`src/rtl/game_pkg.sv`:
```
// Shared definitions for the Triangles vs Circles game: board defaults, move payload, entry FSM states.
package game_pkg;

  localparam int unsigned DEFAULT_BOARD_SIZE = 10;
  localparam int unsigned DEFAULT_COORD_W    = 4;

  typedef struct packed {
    logic [DEFAULT_COORD_W-1:0] x;
    logic [DEFAULT_COORD_W-1:0] y;
  } move_t;

  typedef enum logic [1:0] {
    ST_COLLECT = 2'd0,
    ST_FULL    = 2'd1,
    ST_PENDING = 2'd2
  } entry_state_t;

endpackage

```
`src/rtl/button_conditioner.sv`:
```
// Raw push-button to one-cycle press pulse: 2-flop synchronizer, optional debounce, rising-edge detect.
// Debounce filter is built only when MOVE_ENTRY_DEBOUNCE_EN is defined.
module button_conditioner #(
  parameter int unsigned DEBOUNCE_CYCLES = 250000
) (
  input  logic clk,
  input  logic reset,
  input  logic raw,
  output logic press
);

  logic sync_1;
  logic sync_2;
  logic level;
  logic level_d;

  always_ff @(posedge clk or posedge reset) begin
    if (reset) begin
      sync_1 <= 1'b0;
      sync_2 <= 1'b0;
    end else begin
      sync_1 <= raw;
      sync_2 <= sync_1;
    end
  end

`ifdef MOVE_ENTRY_DEBOUNCE_EN
  localparam int unsigned CNT_W = $clog2(DEBOUNCE_CYCLES + 1);
  localparam logic [CNT_W-1:0] CNT_LAST = CNT_W'(DEBOUNCE_CYCLES - 1);

  logic [CNT_W-1:0] cnt;

  // Accept the new level only after DEBOUNCE_CYCLES consecutive differing samples.
  always_ff @(posedge clk or posedge reset) begin
    if (reset) begin
      cnt   <= '0;
      level <= 1'b0;
    end else if (sync_2 == level) begin
      cnt <= '0;
    end else if (cnt == CNT_LAST) begin
      cnt   <= '0;
      level <= sync_2;
    end else begin
      cnt <= cnt + CNT_W'(1);
    end
  end
`else
  logic cfg_unused;
  assign cfg_unused = ^32'(DEBOUNCE_CYCLES);
  assign level      = sync_2;
`endif

  always_ff @(posedge clk or posedge reset) begin
    if (reset) begin
      level_d <= 1'b0;
      press   <= 1'b0;
    end else begin
      level_d <= level;
      press   <= level & ~level_d;
    end
  end

endmodule

```
`src/rtl/move_entry.sv`:
```
// Player move entry: conditions three buttons, assembles a bit-serial coordinate pair,
// range-checks it and offers it over valid/ready. Debounce enabled by MOVE_ENTRY_DEBOUNCE_EN.
module move_entry
  import game_pkg::*;
#(
  parameter int unsigned BOARD_SIZE      = DEFAULT_BOARD_SIZE,
  parameter int unsigned COORD_W         = DEFAULT_COORD_W,
  parameter int unsigned DEBOUNCE_CYCLES = 250000
) (
  input  logic                 clk,
  input  logic                 reset,
  input  logic                 logic_0_button,
  input  logic                 logic_1_button,
  input  logic                 activity_button,
  output logic                 move_valid,
  input  logic                 move_ready,
  output logic [COORD_W-1:0]   move_x,
  output logic [COORD_W-1:0]   move_y,
  output logic [2*COORD_W-1:0] entry_buf,
  output logic [3:0]           bit_count,
  output logic                 entry_error
);

  localparam int unsigned ENTRY_W = 2 * COORD_W;
  localparam logic [3:0] COUNT_FULL = 4'(ENTRY_W);
  localparam logic [COORD_W:0] COORD_LIMIT = (COORD_W + 1)'(BOARD_SIZE);

  localparam logic [1:0] COLLECT = 2'(ST_COLLECT);
  localparam logic [1:0] FULL    = 2'(ST_FULL);
  localparam logic [1:0] PENDING = 2'(ST_PENDING);

  logic p0;
  logic p1;
  logic pa;

  button_conditioner #(.DEBOUNCE_CYCLES(DEBOUNCE_CYCLES)) u_btn_0 (
    .clk   (clk),
    .reset (reset),
    .raw   (logic_0_button),
    .press (p0)
  );

  button_conditioner #(.DEBOUNCE_CYCLES(DEBOUNCE_CYCLES)) u_btn_1 (
    .clk   (clk),
    .reset (reset),
    .raw   (logic_1_button),
    .press (p1)
  );

  button_conditioner #(.DEBOUNCE_CYCLES(DEBOUNCE_CYCLES)) u_btn_a (
    .clk   (clk),
    .reset (reset),
    .raw   (activity_button),
    .press (pa)
  );

  logic [1:0]         state;
  logic [1:0]         state_n;
  logic [ENTRY_W-1:0] buf_n;
  logic [3:0]         count_n;
  logic [COORD_W-1:0] x_n;
  logic [COORD_W-1:0] y_n;
  logic               valid_n;
  logic               error_n;

  logic [COORD_W-1:0] entry_x;
  logic [COORD_W-1:0] entry_y;
  logic               coords_ok;

  assign entry_x   = entry_buf[ENTRY_W-1 -: COORD_W];
  assign entry_y   = entry_buf[COORD_W-1:0];
  assign coords_ok = ({1'b0, entry_x} < COORD_LIMIT) && ({1'b0, entry_y} < COORD_LIMIT);

  always_ff @(posedge clk or posedge reset) begin
    if (reset) begin
      state       <= COLLECT;
      entry_buf   <= '0;
      bit_count   <= '0;
      move_x      <= '0;
      move_y      <= '0;
      move_valid  <= 1'b0;
      entry_error <= 1'b0;
    end else begin
      state       <= state_n;
      entry_buf   <= buf_n;
      bit_count   <= count_n;
      move_x      <= x_n;
      move_y      <= y_n;
      move_valid  <= valid_n;
      entry_error <= error_n;
    end
  end

  // Submit has priority over bit presses; simultaneous 0 and 1 presses cancel out.
  always_comb begin
    state_n = state;
    buf_n   = entry_buf;
    count_n = bit_count;
    x_n     = move_x;
    y_n     = move_y;
    valid_n = move_valid;
    error_n = 1'b0;
    case (state)
      COLLECT: begin
        if (pa) begin
          error_n = 1'b1;
          buf_n   = '0;
          count_n = '0;
        end else if (p0 ^ p1) begin
          buf_n   = {entry_buf[ENTRY_W-2:0], p1};
          count_n = bit_count + 4'd1;
          if (count_n == COUNT_FULL) begin
            state_n = FULL;
          end
        end
      end
      FULL: begin
        if (pa) begin
          if (coords_ok) begin
            x_n     = entry_x;
            y_n     = entry_y;
            valid_n = 1'b1;
            state_n = PENDING;
          end else begin
            error_n = 1'b1;
            buf_n   = '0;
            count_n = '0;
            state_n = COLLECT;
          end
        end
      end
      PENDING: begin
        if (move_valid && move_ready) begin
          valid_n = 1'b0;
          buf_n   = '0;
          count_n = '0;
          state_n = COLLECT;
        end
      end
      default: begin
        state_n = COLLECT;
      end
    endcase
  end

endmodule

```
`config.mk`:
```
export PLATFORM = asap7
export DESIGN_NAME = move_entry
export DESIGN_NICKNAME = d
export VERILOG_FILES = /design/src/rtl/game_pkg.sv /design/src/rtl/button_conditioner.sv /design/src/rtl/move_entry.sv
export SDC_FILE = /design/constraint.sdc
export NUM_CORES = 1
export LEC_CHECK = 0
export ABC_AREA = 0
export BUFFER_PORTS_ARGS = -buffer_cell BUFx2_ASAP7_75t_R
export CORE_UTILIZATION = 50
export CORNER = TC
export CTS_CLUSTER_DIAMETER = 20
export DETAILED_ROUTE_END_ITERATION = 10
export PLACE_DENSITY = 0.82
export SYNTH_ARGS = -nofsm -noshare
export SYNTH_HDL_FRONTEND = slang
export SYNTH_SLANG_ARGS = --single-unit
export TNS_END_PERCENT = 30
```
`constraint.sdc`:
```
# times in ps, capacitances in fF
create_clock -name clk -period 660 [get_ports clk]
set_input_delay 66 -clock clk [delete_from_list [all_inputs] [get_ports clk]]
set_output_delay 66 -clock clk [all_outputs]
set_load 3 [all_outputs]
```
==> results by group, run 1 <==
Global route
  • Grt ovf: 0
  • First-pass GRT wire length: just over 600 µm
  • Largest net degree at the start of global routing: 37
  • Vias in the first global route: 1420
  • Total track usage: 6.168%

Floorplan
  • Cell Rows: 25
  • Die area: 79.37 µm²
  • IO Pins: 28
  • Chip Width: between 8 and 9 µm
  • Initial Utilization: 51.56%
  • Core area: 46.29 µm²
  • Die Y: 8.909 µm

Power
  • Peak supply drop: 0.8949 mV
  • Final Power: 0.1648 mW
  • Static Leak: 19.90 nW
  • PD cells: 5692 nW/µm²

Detailed routing
  • Wire per inst: 1.313 µm
  • Routed wl M4: ~44 µm
  • First-pass detailed-route iteration total: 4
  • DR WL M3: 171 µm
  • Post-route ant nets: 0
  • Top Metal Used: M5
  • Via count: 1510
  • Wire length on M2: ~120 µm
  • DR iter-0 viols: 18
  • Drt drc: 0
  • Final WL: 352 µm
  • Via/cell ratio: 5.634

Timing
  • Final setup margin: 383.9 ps
  • Tmin final: roughly 280 ps
  • # setup viols final: 0
  • Fin Setup TNS: 0 ps
  • Max Freq: 3.622 GHz
  • Worst Tran Pin Value: 108.5 ps
  • Slew HR: roughly two thirds
  • Unrepaired setup endpoints after global routing: no
  • Pins over their slew limit: 0
  • WHS: between 10 and 15 ps
  • Part of the cycle the worst path needs: between 40% and 50%
  • Clk_skew: around 5.4 ps
  • Final Hold Violating Endpoints: 0

Run status
  • Status: finished clean

Layout
  • Ant diodes: 0
  • Sequential cell area: approximately 14 µm²
  • Multi-input logic area: 8.077 µm²
  • # fillers: around 250
  • Area Overhead vs Synth: 21.32%
  • # nets final: between 200 and 250
  • Fin util: 62.55%
  • Final non-filler cell total: roughly 270
  • Share of layout cells above drive strength 1: 34.40%
  • Cell area after layout: 28.96 µm²

Place
  • DP Wirelength: 264.7 µm
  • DP Area: 28.31 µm²
  • DP Cell Count: around 260
  • GP Congestion: 0.4905
  • Setup WS pre-CTS: 386.6 ps
  • Port bufs: 27

Synth
  • Main flop type after synthesis: DFFASRHQNx1
  • Top-count cell post-synth: DFFASRHQNx1
  • Syn. warnings: 1
  • Simple-gate share of the synthesized area: 19.00%
  • Asr flop ratio synth: 100.0%
  • Post-synth top area share: 57.18%
  • Leading area contributor after synthesis: DFFASRHQNx1
  • Sequential share of the synthesized area: 57.18%
  • Synthesized flop and latch total: 36
  • Syn avg cell area: 0.1560 µm²
  • Synthesized area: 23.87 µm²
  • Largest family of logic cells by synthesized area: simple AND/OR/NAND/NOR gates
  • Commonest cells post-synth: DFFASRHQNx1, INVx1, AND2x2, AO21x1, NAND2x1
  • Post-synthesis compound-gate area fraction: about 14%
  • Synth area leaders: DFFASRHQNx1, INVx1, AND2x2
  • XOR/XNOR Fraction of Synth Area: 0.6720%
  • Synth cell types: 28
  • Post-synthesis adder-cell area fraction: 0%
  • Cells after Synth: around 150

Critical path
  • CP Max Fanout: 13
  • Setup CP Type: reg2reg
  • WP data arrival: 312 ps
  • Critical path launch point type: flip-flop
  • Setup crit end kind: flip-flop
  • Critical Path RT: 696 ps

Clocking
  • Root Driver: BUFx2
  • CTS tree: built
  • Hold_buf cts: 0
  • Clock slew at reported path FFs: 32 ps
  • Clock tree sinks: 36
  • Total CTS buffers: 5
  • PostCTS Resize Cnt: 0
  • Worst-Skew Late Latency: 52 ps
  • H-tree depth: 2
  • Post-CTS setup buffer count: 0
  • Clk buf depth: 2

Hold path
  • Hold/Removal Path Class: in2reg

Run
  • Max_cap viols: 0
-- worst paths after layout --
| path | from | slack (ps) | endpoint | cells after the start |
|---|---|---|---|---|
| worst max-delay path | state[0]$_DFFE_PP0P_ | 384 | entry_buf[0]$_DFFE_PP0P_ | 4 |
| worst min-delay path | activity_button | 11 | u_btn_a.sync_1$_DFF_PP0_ | 1 |
| worst max register to register | state[0]$_DFFE_PP0P_ | 384 | entry_buf[0]$_DFFE_PP0P_ | 4 |
| worst min register to register | u_btn_0.level$_DFF_PP0_ | 44 | u_btn_0.level_d$_DFF_PP0_ | 1 |
| max in group asynchronous | reset | 581 | entry_buf[1]$_DFFE_PP0P_ | 3 |
| min in group asynchronous | reset | 46 | u_btn_0.level_d$_DFF_PP0_ | 3 |
-- state kept, by name (all words and copies together) (netlist names), 2 cells and up --
register   cells
move_x         4
entry_buf      8
move_y         4
state          2
bit_count      4
-- worst max-delay path: stages (launching register included) --
cell and delay (ps):
DFFASRHQNx1 82, INVx2 17, OR4x1 71, NAND3x1 58, AO31x2 31
-- layer usage --
| metal | vias to the layer above | GRT usage [%] |
|---|---|---|
| M7 | - | 0 |
| M6 | 0 | 0 |
| M5 | 0 | 2.582 |
| M4 | 14 | 3.620 |
| M3 | 85 | 12.04 |
| M2 | 824 | 12.18 |
| M1 | 587 | - |
-- logic make-up after synthesis --
| logic type | Yosys count |
|---|---|
| AND/OR/NAND/NOR | 45 |
| buffers and inverters | 39 |
| flip-flops | 36 |
| AO/OA/AOI/OAI | 31 |
| XOR/XNOR | 1 |
| other | 1 |
-- report_power, final --
| part | internal [mW] | leakage (nW) | switching, mW |
|---|---|---|---|
| Combinational | 0.0259 | 13.4 | 0.0318 |
| Clock | 0.0155 | 0.716 | 0.0197 |
| Sequential | 0.0645 | 5.74 | 0.00734 |
| Total | 0.106 | 19.9 | 0.0588 |
-- cells in the final DEF, fill, tap and decap left out --
master | Yosys | routed
BUFx10 | 0 | 1
BUFx2 | 1 | 33
AND4x1 | 2 | 2
AND4x2 | 9 | 9
OAI21x1 | 1 | 1
BUFx3 | 1 | 1
OR3x1 | 1 | 1
NAND3x1 | 1 | 1
NAND2x1 | 10 | 10
XOR2x2 | 1 | 1
AND2x2 | 12 | 12
AO211x2 | 1 | 1
AO31x2 | 1 | 1
AND5x2 | 1 | 1
AO21x1 | 12 | 12
OA21x2 | 9 | 9
NOR2x1 | 2 | 2
AND3x1 | 4 | 4
OR4x1 | 2 | 2
OA211x2 | 3 | 3
TIEHIx1 | 1 | 36
INVx2 | 1 | 1
DFFASRHQNx1 | 36 | 36
OR2x2 | 1 | 1
AOI22x1 | 1 | 1
AO32x1 | 2 | 2
AO21x2 | 1 | 1
INVx1 | 33 | 33
-- cell type report --
class	count	share of cell area, %
Inverter	34	5.186
Sequential cell	36	47.13
Tap cell	50	5.035
Clock buffer	7	2.216
Timing Repair Buffer	28	7.100
Multi-Input combinational cell	77	27.90
Tie cell	36	5.438
Power figures use the tool's default switching activity.
==> run 2, diff against run 1 <==
--- a/config.mk
+++ b/config.mk
@@ -5,13 +5,13 @@
 export SDC_FILE = /design/constraint.sdc
 export NUM_CORES = 1
 export LEC_CHECK = 0
-export ABC_AREA = 0
+export ABC_AREA = 1
 export BUFFER_PORTS_ARGS = -buffer_cell BUFx2_ASAP7_75t_R
 export CORE_UTILIZATION = 50
 export CORNER = TC
 export CTS_CLUSTER_DIAMETER = 20
 export DETAILED_ROUTE_END_ITERATION = 10
-export PLACE_DENSITY = 0.82
+export PLACE_DENSITY = 0.84
 export SYNTH_ARGS = -nofsm -noshare
 export SYNTH_HDL_FRONTEND = slang
 export SYNTH_SLANG_ARGS = --single-unit
==> constraint.sdc (replaced) <==
# times in ps, capacitances in fF
create_clock -name clk -period 240 [get_ports clk]
set_input_delay 24 -clock clk [delete_from_list [all_inputs] [get_ports clk]]
set_output_delay 24 -clock clk [all_outputs]
set_load 3 [all_outputs]
==> results by group, run 2 <==
Critical path
  • FF-to-FF Start: state[0]$_DFFE_PP0P_
  • R2r endpoint: entry_buf[0]$_DFFE_PP0P_
  • Slowest stage cell, crit path: DFFASRHQNx1
  • CP Max Fanout: 6
  • Setup crit start: state[0]$_DFFE_PP0P_
  • Cell Chain, Critical Path: BUFx6f, INVx4, NOR2x2, NAND2x2, NAND2x2, INVx3, NAND2x2, OAI21x1, NAND2x2
  • Critical path destination: entry_buf[0]$_DFFE_PP0P_
  • Reg2reg setup slack: -1 ps
  • WP data arrival: 277 ps
  • Setup CP Type: reg2reg
  • Slowest stage delay, CP: 70 ps
  • Critical Path RT: around 280 ps
  • R2R cell count: 9
  • Crit path buf inv count: 3
  • Cell depth of the worst setup path: 9
  • Crit path max-delay family: simple AND/OR/NAND/NOR gates
  • Setup crit end kind: flip-flop
  • Crit path top cell by count: NAND2x2
  • Critical path launch point type: flip-flop

Floorplan
  • Core area: 54.72 µm²
  • Die area: 91.72 µm²
  • Die Y: 9.577 µm
  • Chip Width: 9.577 µm
  • Initial Utilization: roughly 52%
  • Cell Rows: 27
  • IO Pins: 28

Timing
  • Worst Tran Pin Value: around 110 ps
  • Final setup margin: -1.350 ps
  • Tmin final: 241.4 ps
  • Part of the cycle the worst path needs: 100.6%
  • Final Hold Violating Endpoints: 0
  • Unrepaired setup endpoints after global routing: yes
  • Pins over their slew limit: 0
  • Fin Setup TNS: -6.386 ps
  • Clk_skew: 5.436 ps
  • Slew HR: between 60 and 70%
  • Max Freq: 4.143 GHz
  • # setup viols final: 10

Clocking
  • Clock tree sinks: 36
  • Worst-Skew Late Latency: 53 ps
  • Root Driver: BUFx2
  • Clk buf depth: 2
  • H-tree depth: 2
  • CTS tree: built
  • Total CTS buffers: 5
  • Clock slew at reported path FFs: 36 ps

Global route
  • Grt ovf: 0
  • Vias in the first global route: 1825
  • First-pass GRT wire length: 783 µm
  • Largest net degree at the start of global routing: 37
  • Total track usage: 6.821%

Detailed routing
  • Final WL: 457 µm
  • Post-route ant nets: 0
  • DR WL M3: 242 µm
  • Via/cell ratio: 5.252
  • Wire per inst: 1.340 µm
  • Drt drc: 0
  • Wire length on M2: 165 µm
  • Via count: 1791
  • First-pass detailed-route iteration total: 3
  • DR iter-0 viols: 15
  • Routed wl M4: 39 µm

Synth
  • Sequential share of the synthesized area: 47.54%
  • Cells after Synth: 180
  • Syn avg cell area: 0.1595 µm²
  • Synthesized area: ~29 µm²
  • Asr flop ratio synth: 100.0%
  • Leading area contributor after synthesis: DFFASRHQNx1
  • Synthesized flop and latch total: 36
  • Synth cell types: 23
  • Top-count cell post-synth: DFFASRHQNx1
  • Synth area leaders: DFFASRHQNx1, OAI21x1, NAND2x2
  • Post-synth top area share: 47.54%
  • Main flop type after synthesis: DFFASRHQNx1
  • Commonest cells post-synth: DFFASRHQNx1, INVx1, OAI21x1
  • Syn. warnings: 1

Power
  • Clk network pwr share: between 10% and 20%
  • Peak supply drop: 5.206 mV
  • Static Leak: 28.46 nW
  • Final Power: 0.7980 mW
  • Internal Power: between 0.4 and 0.5 mW
  • Flop pwr share: 27.4%
  • Sw Ratio: 47.46%
  • Comb power frac: 59.8%
  • PD cells: roughly 21000 nW/µm²
  • Psw: between 0.3 and 0.4 mW

Layout
  • Most common cell after layout, fill and taps aside: BUFx2
  • Share of layout cells above drive strength 1: between 40% and 50%
  • Ant diodes: 0
  • Area Overhead vs Synth: 31.89%
  • # nets final: ~300
  • Most flops, register: entry_buf
  • Commonest cells after routing, fill and taps aside: BUFx2, DFFASRHQNx1, TIEHIx1, INVx1, OAI21x1
  • Max FFs per register: 8

Run status
  • Failing checks: setup timing
  • Status: complete, but fails checks

Hold path
  • Hold/Removal Path Class: in2async

Place
  • Port bufs: 27
  • GP Congestion: 0.5210
  • DP Wirelength: 341.1 µm

Run
  • Max_cap viols: 0
==> run 2: metal layers <==
layer  share of wire, %  GRT usage [%]  up-vias
M4                  8.5          2.965       15
M2                   36          13.40      985
M7                    0              0        -
M5                  2.2          1.525        0
M1                    -              -      717
M3                   53          15.16       74
M6                    0              0        0
==> run 2: worst min-delay path, stage by stage <==
cell	delay, ps
BUFx2	15
INVx1	7
BUFx3	50
==> run 2: cell type report <==
| type | count | area, µm² |
|---|---|---|
| clock buffer | 6 | 0.5395 |
| sequential | 36 | 13.65 |
| timing repair buffer | 69 | 6.007 |
| tie | 36 | 1.575 |
| clock inverter | 2 | 0.1750 |
| fill | 267 | 16.85 |
| inverter | 36 | 1.837 |
| tap | 54 | 1.575 |
| multi-input combinational | 102 | 12.51 |
==> run 2: worst min-delay path by stage <==
stage	from	endpoint	slack [ps]	cells past startpoint
finish	reset	u_btn_a.sync_1$_DFF_PP0_	3	3
global route	reset	u_btn_a.sync_1$_DFF_PP0_	3	3
CTS	reset	u_btn_a.sync_1$_DFF_PP0_	3	3
detailed placement	activity_button	u_btn_a.sync_1$_DFF_PP0_	29	1
global placement	logic_0_button	u_btn_0.sync_1$_DFF_PP0_	29	1
floorplan	logic_0_button	u_btn_0.sync_1$_DFF_PP0_	14	0
==> run 2: kinds of logic after synthesis <==
logic type	count (synthesis)	synth area share, %
AOI/OAI and AO/OA	29	12.09
xor gates and xnor gates	3	1.676
buffers and inverters	42	9.904
DFF	36	47.54
other	1	0.1524
and+or+nand+nor	69	28.64
==> run 2: per-stage QoR <==
| step | util, % | hold slack (ps) | instance area, µm² | worst slack [ps] | std cells |
|---|---|---|---|---|---|
| detailed placement | 64.69 | 29.46 | 35.40 | -10.73 | 316 |
| CTS | 68.69 | 3.082 | 37.59 | -0.6864 | 340 |
| finish | 69.20 | 2.530 | 37.86 | -1.350 | 341 |
| floorplan | - | 13.62 | 30.24 | -16.82 | 215 |
| global route | 69.20 | 2.879 | 37.86 | -12.72 | 341 |
| global placement | 64.69 | 29.42 | 35.40 | -5.849 | 316 |
==> run 2: power by group through the flow <==
stage               Clock [mW]  Combinational, mW  Sequential, mW
floorplan                    0              0.338           0.233
global placement             0              0.433           0.225
detailed placement           0              0.439           0.226
CTS                      0.103              0.473           0.219
global route             0.107              0.498           0.221
finish                   0.102              0.477           0.219
==> run 2: repair_timing <==
item	4_1_cts	5_1_grt
setup endpoints to repair	12	15
resized for setup	1	2
pin swaps	3	8
setup buffers	4	1
hold endpoints to repair	4	0
cloned	1	0
hold buffers	11	0
==> run 3, diff against run 2 <==
--- a/config.mk
+++ b/config.mk
@@ -11,7 +11,7 @@
 export CORNER = TC
 export CTS_CLUSTER_DIAMETER = 20
 export DETAILED_ROUTE_END_ITERATION = 10
-export PLACE_DENSITY = 0.84
+export PLACE_DENSITY = 0.81
 export SYNTH_ARGS = -nofsm -noshare
 export SYNTH_HDL_FRONTEND = slang
 export SYNTH_SLANG_ARGS = --single-unit
==> constraint.sdc (replaced) <==
# times in ps, capacitances in fF
create_clock -name clk -period 230 [get_ports clk]
set_input_delay 23 -clock clk [delete_from_list [all_inputs] [get_ports clk]]
set_output_delay 23 -clock clk [all_outputs]
set_load 3 [all_outputs]
==> results by group, run 3 (synthesis gave the netlist of run 2 again) <==
Floorplan
  • IO Pins: 28
  • Core area: around 55 µm²
  • Die area: 91.72 µm²
  • Die Y: 9.577 µm
  • Chip Width: roughly 9.6 µm
  • Cell Rows: 27
  • Initial Utilization: 52.46%

Critical path
  • Critical path launch point type: flip-flop
  • Critical Path RT: 268 ps
  • Setup crit end kind: flip-flop
  • Reg2reg setup slack: -7 ps
  • R2R cell count: 9
  • R2r endpoint: entry_buf[7]$_DFFE_PP0P_
  • FF-to-FF Start: state[0]$_DFFE_PP0P_
  • Setup CP Type: reg2reg
  • Setup crit start: state[0]$_DFFE_PP0P_
  • WP data arrival: approximately 280 ps
  • CP Max Fanout: 8

Place
  • DP Cell Count: 317
  • Port bufs: 27
  • DP Wirelength: 329.3 µm
  • GP Congestion: 0.5044

Detailed routing
  • Wire per inst: around 1.3 µm
  • Drt drc: 0
  • Via/cell ratio: 5.226
  • DR iter-0 viols: 24
  • Via count: 1777
  • Final WL: 446 µm
  • First-pass detailed-route iteration total: 2
  • Post-route ant nets: 0

Global route
  • First-pass GRT wire length: 769 µm
  • Largest net degree at the start of global routing: 37
  • Grt ovf: 0
  • Total track usage: ~6.7%
  • Vias in the first global route: ~1800

Layout
  • Max FFs per register: 8
  • Most common cell after layout, fill and taps aside: BUFx2
  • Ant diodes: 0
  • Final non-filler cell total: 340
  • Area Overhead vs Synth: 30.93%
  • Most flops, register: entry_buf
  • Commonest cells after routing, fill and taps aside: BUFx2, DFFASRHQNx1, TIEHIx1, INVx1, OAI21x1
  • Share of layout cells above drive strength 1: 40.91%
  • # nets final: 291

Timing
  • Part of the cycle the worst path needs: 103.0%
  • Tmin final: 237.0 ps
  • Worst Tran Pin Value: 112.1 ps
  • WHS: -2.255 ps
  • Final setup margin: -6.968 ps
  • Final Hold Violating Endpoints: 14
  • Unrepaired setup endpoints after global routing: yes
  • Pins over their slew limit: 0
  • # setup viols final: 12
  • Clk_skew: 6.450 ps
  • Slew HR: 64.97%
  • Max Freq: 4.220 GHz

Power
  • Internal Power: 0.4228 mW
  • PD cells: 21740 nW/µm²
  • Sw Ratio: 48.25%
  • Psw: about 0.39 mW
  • Comb power frac: 59.8%
  • Peak supply drop: just under 5 mV
  • Final Power: 0.8170 mW
  • Flop pwr share: between 20% and 30%
  • Clk network pwr share: 12.3%
  • Static Leak: 28.32 nW

Clocking
  • Total CTS buffers: 5
  • Worst-Skew Late Latency: 56 ps
  • Clock slew at reported path FFs: 38 ps
  • Root Driver: BUFx2
  • H-tree depth: 2
  • Clock tree sinks: 36
  • Clk buf depth: 2
  • CTS tree: built

Run status
  • Failing checks: hold timing, setup timing
  • Status: complete, but fails checks

Run
  • Max_cap viols: 0

Hold path
  • Hold/Removal Path Class: in2async
## run 3: final cells by class
class | instances | area, µm²
Multi-Input combinational cell | 102 | 12.38
Tap cell | 54 | 1.575
Fill cell | 267 | 17.13
Tie cell | 36 | 1.575
Sequential cell | 36 | 13.65
Clock buffer | 5 | 0.3645
Inverter | 36 | 1.837
Timing Repair Buffer | 68 | 5.934
Clock inverter | 3 | 0.2770
## run 3: worst max-delay path by stage
stage | end | cells past startpoint
6_report | entry_buf[7]$_DFFE_PP0P_ | 9
5_1_grt | entry_buf[7]$_DFFE_PP0P_ | 9
4_1_cts | entry_buf[0]$_DFFE_PP0P_ | 9
3_5_place_dp | bit_count[1]$_DFFE_PP0P_ | 9
3_3_place_gp | entry_buf[1]$_DFFE_PP0P_ | 9
2_1_floorplan | bit_count[1]$_DFFE_PP0P_ | 9
## run 3: worst max-delay path: stages (launching register included)
cell,delay [ps]
DFFASRHQNx1,67
BUFx6f,26
INVx4,10
NOR2x2,13
NAND2x2,17
NAND2x2,16
NOR2x2,16
BUFx6f,26
NAND3x1,16
NAND2x2,12
## run 3: what timing repair did
| action | CTS | global route |
|---|---|---|
| hold buffers | 11 | 0 |
| pin swaps | 4 | 6 |
| setup buffers | 3 | 0 |
| gates resized for setup | 2 | 1 |
| setup endpoints to repair | 13 | 18 |
| cloned | 1 | 0 |
| endpoints found under the hold margin | 4 | 0 |
## run 3: metal layers
metal	up-vias	GRT usage [%]	routed length, µm
M7	-	0	0
M6	0	0	0
M5	0	2.049	12
M4	15	2.828	44
M3	80	14.25	229
M2	966	13.45	159
M1	716	-	-
## run 3: power groups by stage
| stage | clock network, mW | registers (mW) | logic (mW) |
|---|---|---|---|
| after detailed placement | 0 | 0.233 | 0.468 |
| final | 0.101 | 0.228 | 0.489 |
| after global placement | 0 | 0.232 | 0.463 |
| after global routing | 0.107 | 0.230 | 0.510 |
| after floorplan | 0 | 0.243 | 0.353 |
| after CTS | 0.102 | 0.228 | 0.492 |
## run 3: per-stage QoR
stage	utilization (%)	setup TNS, ps	area, µm²	setup slack, ps
6_report	68.69	-58.78	37.59	-6.968
5_1_grt	68.69	-161.1	37.59	-13.57
4_1_cts	68.67	-46.93	37.57	-5.178
3_5_place_dp	65.07	-145.1	35.60	-13.38
3_3_place_gp	65.07	-100.7	35.60	-9.093
2_1_floorplan	-	-400.7	30.24	-26.82
